--- src/rtl/alu_arbiter.sv ---
// Round-robin arbiter sharing one ALU between NREQ requesters.
// Optional ALU_ARB_LOCK_EN adds a lock input for back-to-back carry chains.
module alu_arbiter #(
    parameter int NREQ        = 4,
    parameter int WIDTH       = 32,
    parameter int OPCODE      = 4,
    parameter int REGS_CODING = 3,
    parameter int FLAGS       = 4
) (
    input  logic                          clk,
    input  logic                          reset,
    input  logic [NREQ-1:0]               req,
    input  logic [NREQ*OPCODE-1:0]        req_opcode,
    input  logic [NREQ*WIDTH-1:0]         req_op1,
    input  logic [NREQ*WIDTH-1:0]         req_op2,
    input  logic [NREQ-1:0]               req_cin,
    input  logic [NREQ*REGS_CODING-1:0]   req_dest,
`ifdef ALU_ARB_LOCK_EN
    input  logic [NREQ-1:0]               lock,
`endif
    output logic [NREQ-1:0]               ack,
    output logic [WIDTH-1:0]              rsp_result,
    output logic [FLAGS-1:0]              rsp_flags,
    output logic [REGS_CODING-1:0]        rsp_dest,
    output logic                          busy,
    output logic                          alu_en,
    output logic [OPCODE-1:0]             alu_opcode,
    output logic [WIDTH-1:0]              alu_op1,
    output logic [WIDTH-1:0]              alu_op2,
    output logic                          alu_cin,
    output logic [REGS_CODING-1:0]        alu_dest,
    input  logic [WIDTH-1:0]              alu_result,
    input  logic [FLAGS-1:0]              alu_flags,
    input  logic [REGS_CODING-1:0]        alu_dest_out
);

    localparam int PW = (NREQ > 1) ? $clog2(NREQ) : 1;

    typedef enum logic [1:0] {IDLE, ISSUE, DONE} state_t;

    state_t                 state, state_d;
    logic [PW-1:0]          ptr, ptr_d;
    logic [PW-1:0]          grant, grant_d;
    logic [PW-1:0]          sel;
    logic [NREQ-1:0]        ack_d;
    logic                   busy_d, alu_en_d, alu_cin_d;
    logic [OPCODE-1:0]      alu_opcode_d;
    logic [WIDTH-1:0]       alu_op1_d, alu_op2_d, rsp_result_d;
    logic [REGS_CODING-1:0] alu_dest_d, rsp_dest_d;
    logic [FLAGS-1:0]       rsp_flags_d;
`ifdef ALU_ARB_LOCK_EN
    logic                   lock_hold, lock_hold_d;
    logic [2:0]             lock_cnt, lock_cnt_d;
`endif

    // First requester at or after p, wrapping around
    function automatic logic [PW-1:0] rr_pick(input logic [NREQ-1:0] r,
                                              input logic [PW-1:0] p);
        logic [PW-1:0] w;
        logic          hit;
        w   = p;
        hit = 1'b0;
        for (int k = 0; k < NREQ; k++) begin
            int j;
            j = int'(p) + k;
            if (j >= NREQ) j = j - NREQ;
            if (!hit && r[j]) begin
                hit = 1'b1;
                w   = PW'(j);
            end
        end
        return w;
    endfunction

    // Winner selection, with optional lock re-grant
    always_comb begin
        sel = rr_pick(req, ptr);
`ifdef ALU_ARB_LOCK_EN
        if (lock_hold && req[grant]) sel = grant;
`endif
    end

    // Next-state and registered-output computation
    always_comb begin
        state_d      = state;
        ptr_d        = ptr;
        grant_d      = grant;
        ack_d        = '0;
        busy_d       = busy;
        alu_en_d     = 1'b0;
        alu_opcode_d = alu_opcode;
        alu_op1_d    = alu_op1;
        alu_op2_d    = alu_op2;
        alu_cin_d    = alu_cin;
        alu_dest_d   = alu_dest;
        rsp_result_d = rsp_result;
        rsp_flags_d  = rsp_flags;
        rsp_dest_d   = rsp_dest;
`ifdef ALU_ARB_LOCK_EN
        lock_hold_d  = lock_hold;
        lock_cnt_d   = lock_cnt;
`endif
        unique case (state)
            IDLE: begin
                if (|req) begin
                    grant_d      = sel;
                    alu_opcode_d = req_opcode[int'(sel)*OPCODE +: OPCODE];
                    alu_op1_d    = req_op1[int'(sel)*WIDTH +: WIDTH];
                    alu_op2_d    = req_op2[int'(sel)*WIDTH +: WIDTH];
                    alu_cin_d    = req_cin[sel];
                    alu_dest_d   = req_dest[int'(sel)*REGS_CODING +: REGS_CODING];
                    alu_en_d     = 1'b1;
                    busy_d       = 1'b1;
                    state_d      = ISSUE;
`ifdef ALU_ARB_LOCK_EN
                    lock_hold_d  = 1'b0;
`endif
                end
            end
            ISSUE: begin
                rsp_result_d = alu_result;
                rsp_flags_d  = alu_flags;
                rsp_dest_d   = alu_dest_out;
                ack_d[grant] = 1'b1;
                state_d      = DONE;
            end
            DONE: begin
                busy_d  = 1'b0;
                state_d = IDLE;
                ptr_d   = (grant == PW'(NREQ - 1)) ? '0 : grant + PW'(1);
`ifdef ALU_ARB_LOCK_EN
                if (lock[grant] && req[grant] && lock_cnt != 3'd7) begin
                    lock_hold_d = 1'b1;
                    lock_cnt_d  = lock_cnt + 3'd1;
                    ptr_d       = ptr;
                end else begin
                    lock_hold_d = 1'b0;
                    lock_cnt_d  = '0;
                end
`endif
            end
            default: state_d = IDLE;
        endcase
    end

    // State and output registers
    always_ff @(posedge clk or posedge reset) begin
        if (reset) begin
            state      <= IDLE;
            ptr        <= '0;
            grant      <= '0;
            ack        <= '0;
            busy       <= 1'b0;
            alu_en     <= 1'b0;
            alu_opcode <= '0;
            alu_op1    <= '0;
            alu_op2    <= '0;
            alu_cin    <= 1'b0;
            alu_dest   <= '0;
            rsp_result <= '0;
            rsp_flags  <= '0;
            rsp_dest   <= '0;
`ifdef ALU_ARB_LOCK_EN
            lock_hold  <= 1'b0;
            lock_cnt   <= '0;
`endif
        end else begin
            state      <= state_d;
            ptr        <= ptr_d;
            grant      <= grant_d;
            ack        <= ack_d;
            busy       <= busy_d;
            alu_en     <= alu_en_d;
            alu_opcode <= alu_opcode_d;
            alu_op1    <= alu_op1_d;
            alu_op2    <= alu_op2_d;
            alu_cin    <= alu_cin_d;
            alu_dest   <= alu_dest_d;
            rsp_result <= rsp_result_d;
            rsp_flags  <= rsp_flags_d;
            rsp_dest   <= rsp_dest_d;
`ifdef ALU_ARB_LOCK_EN
            lock_hold  <= lock_hold_d;
            lock_cnt   <= lock_cnt_d;
`endif
        end
    end

endmodule

--- config.mk ---
export PLATFORM = asap7
export DESIGN_NAME = alu_arbiter
export DESIGN_NICKNAME = d
export VERILOG_FILES = /design/src/rtl/alu_arbiter.sv
export SDC_FILE = /design/constraint.sdc
export NUM_CORES = 1
export LEC_CHECK = 0
export BUFFER_PORTS_ARGS = -buffer_cell BUFx4_ASAP7_75t_R
export CAP_MARGIN = 5
export CORE_UTILIZATION = 45
export CORNER = BC
export CTS_CLUSTER_DIAMETER = 20
export DETAILED_ROUTE_END_ITERATION = 6
export GPL_ROUTABILITY_DRIVEN = 0
export GPL_TIMING_DRIVEN = 0
export PLACE_DENSITY = 0.81
export SLEW_MARGIN = 0
export SYNTH_ARGS = -nofsm -noshare
export SYNTH_HDL_FRONTEND = slang
export SYNTH_SLANG_ARGS = --single-unit
--- constraint.sdc ---
# times in ps, capacitances in fF
create_clock -name clk -period 360 [get_ports clk]
set_clock_uncertainty 10 [all_clocks]
set_input_delay 18 -clock clk [delete_from_list [all_inputs] [get_ports clk]]
set_output_delay 18 -clock clk [all_outputs]
set_load 1 [all_outputs]
==> results of run 1 <==
[registers in the layout (all words and copies together), names as in the netlist, 2 cells and up]
signal / count
rsp_result: 32
alu_opcode: 4
ack: 4
state: 2
alu_op1: 32
rsp_flags: 4
ptr: 2
alu_op2: 32
rsp_dest: 3
grant: 2
alu_dest: 3
[final timing paths]
check / end / depth (start not counted) / from
worst min-delay path: rsp_result[21] / 5 / alu_result[21]
worst max-delay path: alu_opcode[2] / 8 / ptr[0]
max in group asynchronous: alu_op2[19] / 6 / reset
min in group asynchronous: alu_op2[2] / 6 / reset
worst min register to register: busy / 2 / busy
worst max register to register: alu_opcode[2] / 8 / ptr[0]
[cell families after synthesis]
| group | Yosys count |
|---|---|
| buffers and inverters | 225 |
| AND/OR/NAND/NOR | 82 |
| flip-flops | 123 |
| other | 1 |
| XOR/XNOR | 1 |
| AO/OA/AOI/OAI | 412 |
[worst max-delay path, delay by kind of cell (launching register included)]
family | cells | cell delay [ps]
compound gates | 4 | 140
flops | 1 | 57
buf+inv | 4 | 83
[routing by layer]
layer / track usage / up-vias
M1: - / 4967
M2: 0.329 / 7062
M3: 0.310 / 1444
M4: 0.0870 / 333
M5: 0.0846 / 0
M6: 0 / 0
M7: 0 / -
[power by group through the flow]
stage	sequential, W	combinational, W	clock (W)
after floorplan	0.000988	0.00174	0
after global placement	0.000996	0.00251	0
after detailed placement	0.000993	0.00253	0
after global routing	0.000993	0.00304	0.000618
final	0.000982	0.00295	0.000599
after CTS	0.000982	0.00288	0.000599
[cell usage after synthesis (all sizes together) (2+ instances only)]
library cell    n
AO222          47
OA211         149
DFFASRHQN     123
NOR2            4
OR3            40
AO221          26
AND3            4
BUF            97
AND2           22
OA21           41
NAND2           8
AO211           4
INV           128
AO21          142
OR4             2
[cells in the final DEF (no fill, tap or decap), types with 3 or more instances in the layout]
cell,instances
BUFx12,3
AO222x2,47
OR3x1,40
INVx3,4
INVx5,4
AO21x1,142
AND2x2,22
BUFx10,16
INVx4,3
BUFx3,5
BUFx4,450
AND3x1,4
DFFASRHQNx1,123
AO221x1,26
OA21x2,41
TIEHIx1,123
AO211x2,4
NAND2x1,8
OA211x2,149
BUFx2,482
INVx1,126
NOR2x1,4
[cell type report]
type | count | area (um2) | share of cell area
buffer | 97 | 7.14 | 0.0350
clock buffer | 20 | 4.07 | 0.0199
clock inverter | 12 | 1.84 | 0.00901
inverter | 128 | 5.66 | 0.0277
multi-input combinational | 495 | 55.0 | 0.270
sequential | 123 | 46.6 | 0.229
tap | 116 | 3.38 | 0.0166
tie | 123 | 5.38 | 0.0264
timing repair buffer | 841 | 74.9 | 0.367
[timing repair]
action                                 in CTS  in global routing
endpoints found under the hold margin     146                 72
resized for setup                           0                  0
setup buffers                               0                  0
hold buffers                              316                 74
setup endpoints to repair                   0                  0
[per-stage QoR]
step | util | hold slack (ps) | total power, W | area [um2] | setup slack (ps)
global route | 0.821 | 0.216 | 0.00465 | 204 | 37.0
finish | 0.821 | 1.46 | 0.00453 | 204 | 45.9
CTS | 0.799 | -13.0 | 0.00446 | 199 | 50.5
floorplan | - | 25.5 | 0.00273 | 120 | 104
global placement | 0.680 | 37.9 | 0.00351 | 169 | 20.7
detailed placement | 0.682 | 26.5 | 0.00352 | 170 | 73.3
==> flow_summary.ini, run 1 <==
[power]
power_leakage_nw = 112
vdd_drop_max_v = 0.0106
seqPwrFrac = 0.217
swShare = 0.351
combinationalPowerShare = 0.651
p_per_area_nw_per_um2 = 22200
p_clk_frac = 0.132
internal_power_w = 0.00294
p_sw_w = 0.00159

[critical_path]
crit_chain = AOI221x1 -> OAI21x1 -> BUFx3 -> BUFx2 -> AO21x1 -> BUFx2 -> AO221x1 -> BUFx2
rrSetupSlack_ps = 46
cp.arrival_ps = 352
critical_path_peak_fanout = 10
cp_slowest_cell = DFFASRHQNx1
slowest_delay_ps = 57
worstPathRequired_ps = 398
crit_path_end_kind = register
worstSetupStartpointType = register
cp_common_cell = BUFx2
path_class = reg2reg

[route]
drc = 0
drt-initial-drc-count = 430
via_count = 13800
wl_m3_mm = 2.15
drtPass1Iterations = 5
routedWlPerCell_um = 2.38
ant_nets = 0
wirelength_mm = 4.65
vias_per_cell = 7.06
wl_m2_mm = 1.31
dr_wl_m4_um = 797
routed.top_layer = M5

[timing]
timing.final.crit_share = 0.873
timing.slew.headroom = 0.660
max_freq_mhz = 3180
setup_viol = 0
tightest_slew_ps = 109
slew_viol_final = 0
hold_violations = 0
rsz0062_at_grt = false
setup-tns-final_ps = 0
period_needed_ps = 314

[finish]
areaGrowthSynthToFinish_pct = 78.2
nNetsFinal = 2159
antenna_cells = 0
nFillCells = 1030
layout.cells.non_filler = 1955
drive_gt1_frac = 0.673

[logic_synthesis]
synth_area_leader_cell = DFFASRHQNx1
postSynthAreaPerCell_um2 = 0.136
yosysWarnings = 1
synth_area_leaders = DFFASRHQNx1 41%, OA211x2 15%, AO21x1 11%
synthXorXnorAreaFrac = 0.00140
synthAdderAreaFrac = 0
ys_types = 24
synth_top_area_frac = 0.407
syn_inst = 844
seq_area_frac_synth = 0.407
synth_comb_area_leader = compound AO/OA/AOI/OAI gates
synthFlopType = DFFASRHQNx1
synthArstFlopShare = 1.00
yosys.area_share.simple = 0.0654
synth_area_um2 = 114
synth_compound_area_frac = 0.414
synth-seq-cells = 123

[place]
place_inst = 1533
dpl.hpwl_mm = 3.25
portBuffers = 449

[clock_tree]
clockBufferDepth = 2
cts_buffers = 17
cts-root-buf = BUFx4
cts_sinks = 123
cts_tree = built
clkTransAtPathRegs_ps = 15
htreeDepth = 4
clk_latency_ps = 64

[floorplanning]
start_util = 0.460
rows = 58
die_w_um = 17.9
io_pins = 450
dieArea_um2 = 322
die_h_um = 17.9
core-area_um2 = 249

[status]
run_status = finished, final reports clean

[global_routing]
grt-ovfl-total = 0
grt_start_max_net_pins = 59
grt_first_pass_wirelength_mm = 6.65
grt_pass1_vias = 12500
grt_usage = 0.163

[worst_hold_path]
hp-class = in2reg

[job]
maxCapViolCount = 0
No activity file was read; power rests on OpenSTA's default activity.
==> run 2, diff against run 1 <==
CORE_ASPECT_RATIO = 1.25   (was unset)
==> flow_summary.ini, run 2 (synthesis gave the netlist of run 1 again) <==
[timing]
timing.final.crit_share = 0.909
tightest_slew_ps = 116
setup_viol = 0
hold_violations = 0
period_needed_ps = 327
max_freq_mhz = 3060
timing.slew.headroom = 0.638
slew_viol_final = 0
rsz0062_at_grt = false
setup-tns-final_ps = 0

[power]
power_leakage_nw = 114
vdd_drop_max_v = 0.00649
p_per_area_nw_per_um2 = 22200

[status]
run_status = finished, final reports clean

[clock_tree]
clkTransAtPathRegs_ps = 13
cts_sinks = 123
htreeDepth = 4
ctsResizeCount = 0
clockBufferDepth = 2
clk_latency_ps = 66
cts_buffers = 17
cts_tree = built
cts-root-buf = BUFx4

[critical_path]
crit_chain = AOI221x1 -> OAI21x1 -> BUFx3 -> BUFx2 -> AO21x1 -> BUFx2 -> AO221x1 -> BUFx2
cp_common_cell = BUFx2
slowest_delay_ps = 58
crit_path_end_kind = register
worstPathRequired_ps = 401
cp_slowest_cell = AOI221x1
critical_path_peak_fanout = 10
path_delay_family = compound AO/OA/AOI/OAI gates
cp.arrival_ps = 368
path_class = reg2reg
crit_buf_inv = 4
worstSetupStartpointType = register

[route]
via_count = 14400
drt-initial-drc-count = 377
vias_per_cell = 7.15
drtPass1Iterations = 4
drc = 0
ant_nets = 0
routedWlPerCell_um = 2.45
wirelength_mm = 4.96

[finish]
multi_input_area_um2 = 55.0
seqCellArea_um2 = 46.6
reg.largest.list = alu_op1 (32), alu_op2 (32), rsp_result (32)
final_area_um2 = 208
nFillCells = 980
final_cell_mix = 534 x BUFx2, 450 x BUFx4, 149 x OA211x2, 142 x AO21x1, 126 x INVx1
layout_commonest_cell = BUFx2
antenna_cells = 0
drive_gt1_frac = 0.682
areaGrowthSynthToFinish_pct = 81.6
nNetsFinal = 2211

[floorplanning]
die_w_um = 16.3
io_pins = 450
dieArea_um2 = 323
die_h_um = 19.8
core-area_um2 = 249
rows = 65
start_util = 0.459

[place]
dpl.hpwl_mm = 3.26
portBuffers = 449
postPlaceCellArea_um2 = 170

[global_routing]
grt-ovfl-total = 0
grt_pass1_vias = 12700
grt_first_pass_wirelength_mm = 6.76
grt_start_max_net_pins = 53
grt_usage = 0.168

[worst_hold_path]
hp-class = in2reg

[job]
maxCapViolCount = 0
==> run 2: changes by cell type in the layout (fill, tap and decap cells not counted) <==
| cell | previous run | this run |
|---|---|---|
| INVx3 | 4 | 3 |
| CKINVDCx6p67 | 2 | 1 |
| BUFx2 | 482 | 534 |
| INVx4 | 3 | 4 |
| BUFx12 | 3 | 2 |
| INVx5 | 4 | 6 |
==> run 2: routing by layer <==
metal | wire, um | vias to the layer above | GRT usage
M7 | 0 | - | 0
M6 | 0 | 0 | 0
M5 | 419 | 2 | 0.0851
M4 | 779 | 389 | 0.0766
M3 | 2420 | 1574 | 0.333
M2 | 1340 | 7406 | 0.331
M1 | - | 5071 | -
==> run 2: layout make-up <==
| class | count | share of cell area |
|---|---|---|
| Tie cell | 123 | 0.0259 |
| Inverter | 128 | 0.0272 |
| Buffer | 97 | 0.0344 |
| Multi-Input combinational cell | 495 | 0.265 |
| Clock buffer | 19 | 0.0184 |
| Timing Repair Buffer | 893 | 0.379 |
| Sequential cell | 123 | 0.224 |
| Clock inverter | 13 | 0.00821 |
| Tap cell | 130 | 0.0182 |
==> run 2: power breakdown <==
group | switching (W) | internal (W) | total, W | leakage [nW]
clock network | 0.000256 | 0.000327 | 0.000583 | 4.67
logic | 0.00129 | 0.00175 | 0.00305 | 95.0
registers | 0.0000948 | 0.000891 | 0.000986 | 14.4
total | 0.00165 | 0.00297 | 0.00462 | 114
==> run 2: through the flow <==
step / total power (W) / std cells / hold slack (ps) / setup WS (ps) / util
after floorplan: 0.00273 / 966 / 25.5 / 104 / -
after global routing: 0.00472 / 2021 / 0.108 / 27.7 / 0.834
final: 0.00462 / 2021 / 0.882 / 32.9 / 0.834
after detailed placement: 0.00352 / 1547 / 26.9 / 69.1 / 0.682
after global placement: 0.00351 / 1545 / 37.8 / 15.5 / 0.680
after CTS: 0.00445 / 1897 / -18.9 / 43.8 / 0.798
==> run 2: worst paths after layout <==
check / cells after the start / slack, ps / to / from
min reg2reg: 2 / 38 / busy / busy
max: 8 / 33 / alu_op1[12] / ptr[0]
min: 5 / 0.9 / alu_op2[26] / req_op2[90]
max reg2reg: 8 / 33 / alu_op1[12] / ptr[0]
max in group asynchronous: 8 / 261 / alu_op1[14] / reset
min in group asynchronous: 7 / 14 / alu_opcode[1] / reset
==> run 2: worst reg2reg max path, stage delays in order, from the launching register on <==
cell         delay [ps]
DFFASRHQNx1          58
AOI221x1             59
OAI21x1              55
BUFx3                32
BUFx2                30
AO21x1               20
BUFx2                14
AO221x1              19
BUFx2                14
==> run 2: timing repair <==
item,in CTS,in global routing
hold buffers,318,124
setup buffers,0,0
endpoints found under the hold margin,153,82
endpoints found under the setup margin,0,0
==> run 3, diff against run 2 <==
REMOVE_ABC_BUFFERS = 1   (was unset)
==> flow_summary.ini, run 3 (synthesis gave the netlist of run 1 again) <==
[finish]
drive_gt1_frac = 0.666
reg.largest.list = alu_op1 (32), alu_op2 (32), rsp_result (32)
nNetsFinal = 2120
antenna_cells = 0
seqCellArea_um2 = 46.6
layout_commonest_cell = BUFx4
layout.cells.non_filler = 1930
nFillCells = 916
multi_input_area_um2 = 55.6
final_cell_mix = 450 x BUFx4, 417 x BUFx2, 149 x OA211x2, 142 x AO21x1, 125 x INVx1
final_core_util = 0.820
areaGrowthSynthToFinish_pct = 78.6
final_area_um2 = 204

[clock_tree]
clockBufferDepth = 2
clk_latency_ps = 62
cts_tree = built
htreeDepth = 4
clkTransAtPathRegs_ps = 11
cts-root-buf = BUFx4
cts_buffers = 17
cts_sinks = 123

[power]
swShare = 0.350
p_clk_frac = 0.126
power_leakage_nw = 114
finalPower_w = 0.00460
p_sw_w = 0.00161
seqPwrFrac = 0.217
p_per_area_nw_per_um2 = 22500
vdd_drop_max_v = 0.00709
internal_power_w = 0.00299
combinationalPowerShare = 0.657

[floorplanning]
rows = 65
dieArea_um2 = 323
io_pins = 450
start_util = 0.459
die_h_um = 19.8
core-area_um2 = 249
die_w_um = 16.3

[route]
via_count = 14200
wirelength_mm = 4.98
drtPass1Iterations = 4
drc = 0
drt-initial-drc-count = 379
vias_per_cell = 7.38
routedWlPerCell_um = 2.58
ant_nets = 0

[timing]
slew_viol_final = 0
setup_slack_ps = 2.52
timing.final.crit_share = 0.993
max_freq_mhz = 2800
tightest_slew_ps = 250
hold_violations = 0
period_needed_ps = 357
setup_viol = 0
timing.slew.headroom = 0.218

[worst_hold_path]
hp-class = in2async

[place]
dpl.hpwl_mm = 2.91
place_inst = 1469
preCtsSetupSlack_ps = -141
postPlaceCellArea_um2 = 167
portBuffers = 449

[global_routing]
grt_first_pass_wirelength_mm = 6.62
grt-ovfl-total = 0
grt_pass1_vias = 12500
grt_start_max_net_pins = 69
grt_usage = 0.164

[critical_path]
rrSetupSlack_ps = 3
path_class = reg2reg
worstSetupStartpointType = register
crit_path_end_kind = register
cp.arrival_ps = 405
critical_path_peak_fanout = 56
worstPathRequired_ps = 407

[status]
run_status = finished, final reports clean

[job]
maxCapViolCount = 0
## run 3: changes by cell type in the layout (fill, tap and decap cells not counted), moves of 3 or more
cell     delta
BUFx12f     +3
BUFx3       +3
BUFx16f     +6
BUFx6f     +12
BUFx2     -117
NAND3x1     +3
INVx5       -3
## run 3: repair_timing
item,in CTS,in global routing
endpoints found under the hold margin,161,69
cloned,2,1
setup endpoints to repair,117,110
hold buffers,303,111
pin swaps,1,3
setup buffers,2,10
resized for setup,1,1
## run 3: through the flow
step	setup TNS [ps]	hold WS (ps)
5_1_grt	-6.23	0.124
6_report	0	0.795
4_1_cts	0	-19.6
2_1_floorplan	-44576	25.5
3_3_place_gp	-68384	38.2
3_5_place_dp	-9704	38.6
## run 3: per-layer routing
layer	track usage	routed length, um	up-vias
M1	-	-	4895
M2	0.315	1270	7244
M3	0.321	2410	1749
M4	0.0932	904	343
M5	0.0811	391	4
M6	0	3	0
M7	0	0	-
## run 3: worst max-delay path, cell delays in order (launching register included)
cell	delay [ps]
DFFASRHQNx1	58
NAND2x1	19
OA211x2	56
BUFx16f	30
OAI21x1	19
BUFx6f	21
BUFx12f	18
BUFx12	25
AO21x1	21
AO222x2	31
BUFx2	15
## run 3: area by class of cell
class,count,area share
tie cells,123,0.0263
clock inverters,8,0.00342
well taps,130,0.0185
inverters,128,0.0277
multi-input cells,498,0.272
clock buffers,24,0.0215
flip-flops and latches,123,0.228
repair buffers,896,0.402
## run 3: final timing paths
path	start	end	cells past startpoint
min reg2reg	rsp_result[2]	rsp_result[2]	2
max reg2reg	ptr[0]	alu_op2[5]	10
max in group asynchronous	reset	alu_op1[8]	6
min in group clk	req_op1[63]	alu_op1[31]	4
max	ptr[0]	alu_op2[5]	10
min	reset	rsp_result[26]	4
## run 3: power groups by stage
stage               Combinational, W  Sequential, W  Clock (W)
CTS                          0.00281        0.00100   0.000579
global placement             0.00251        0.00103          0
detailed placement           0.00251        0.00102          0
finish                       0.00302       0.000995   0.000581
global route                 0.00310        0.00100   0.000598
floorplan                    0.00171        0.00101          0
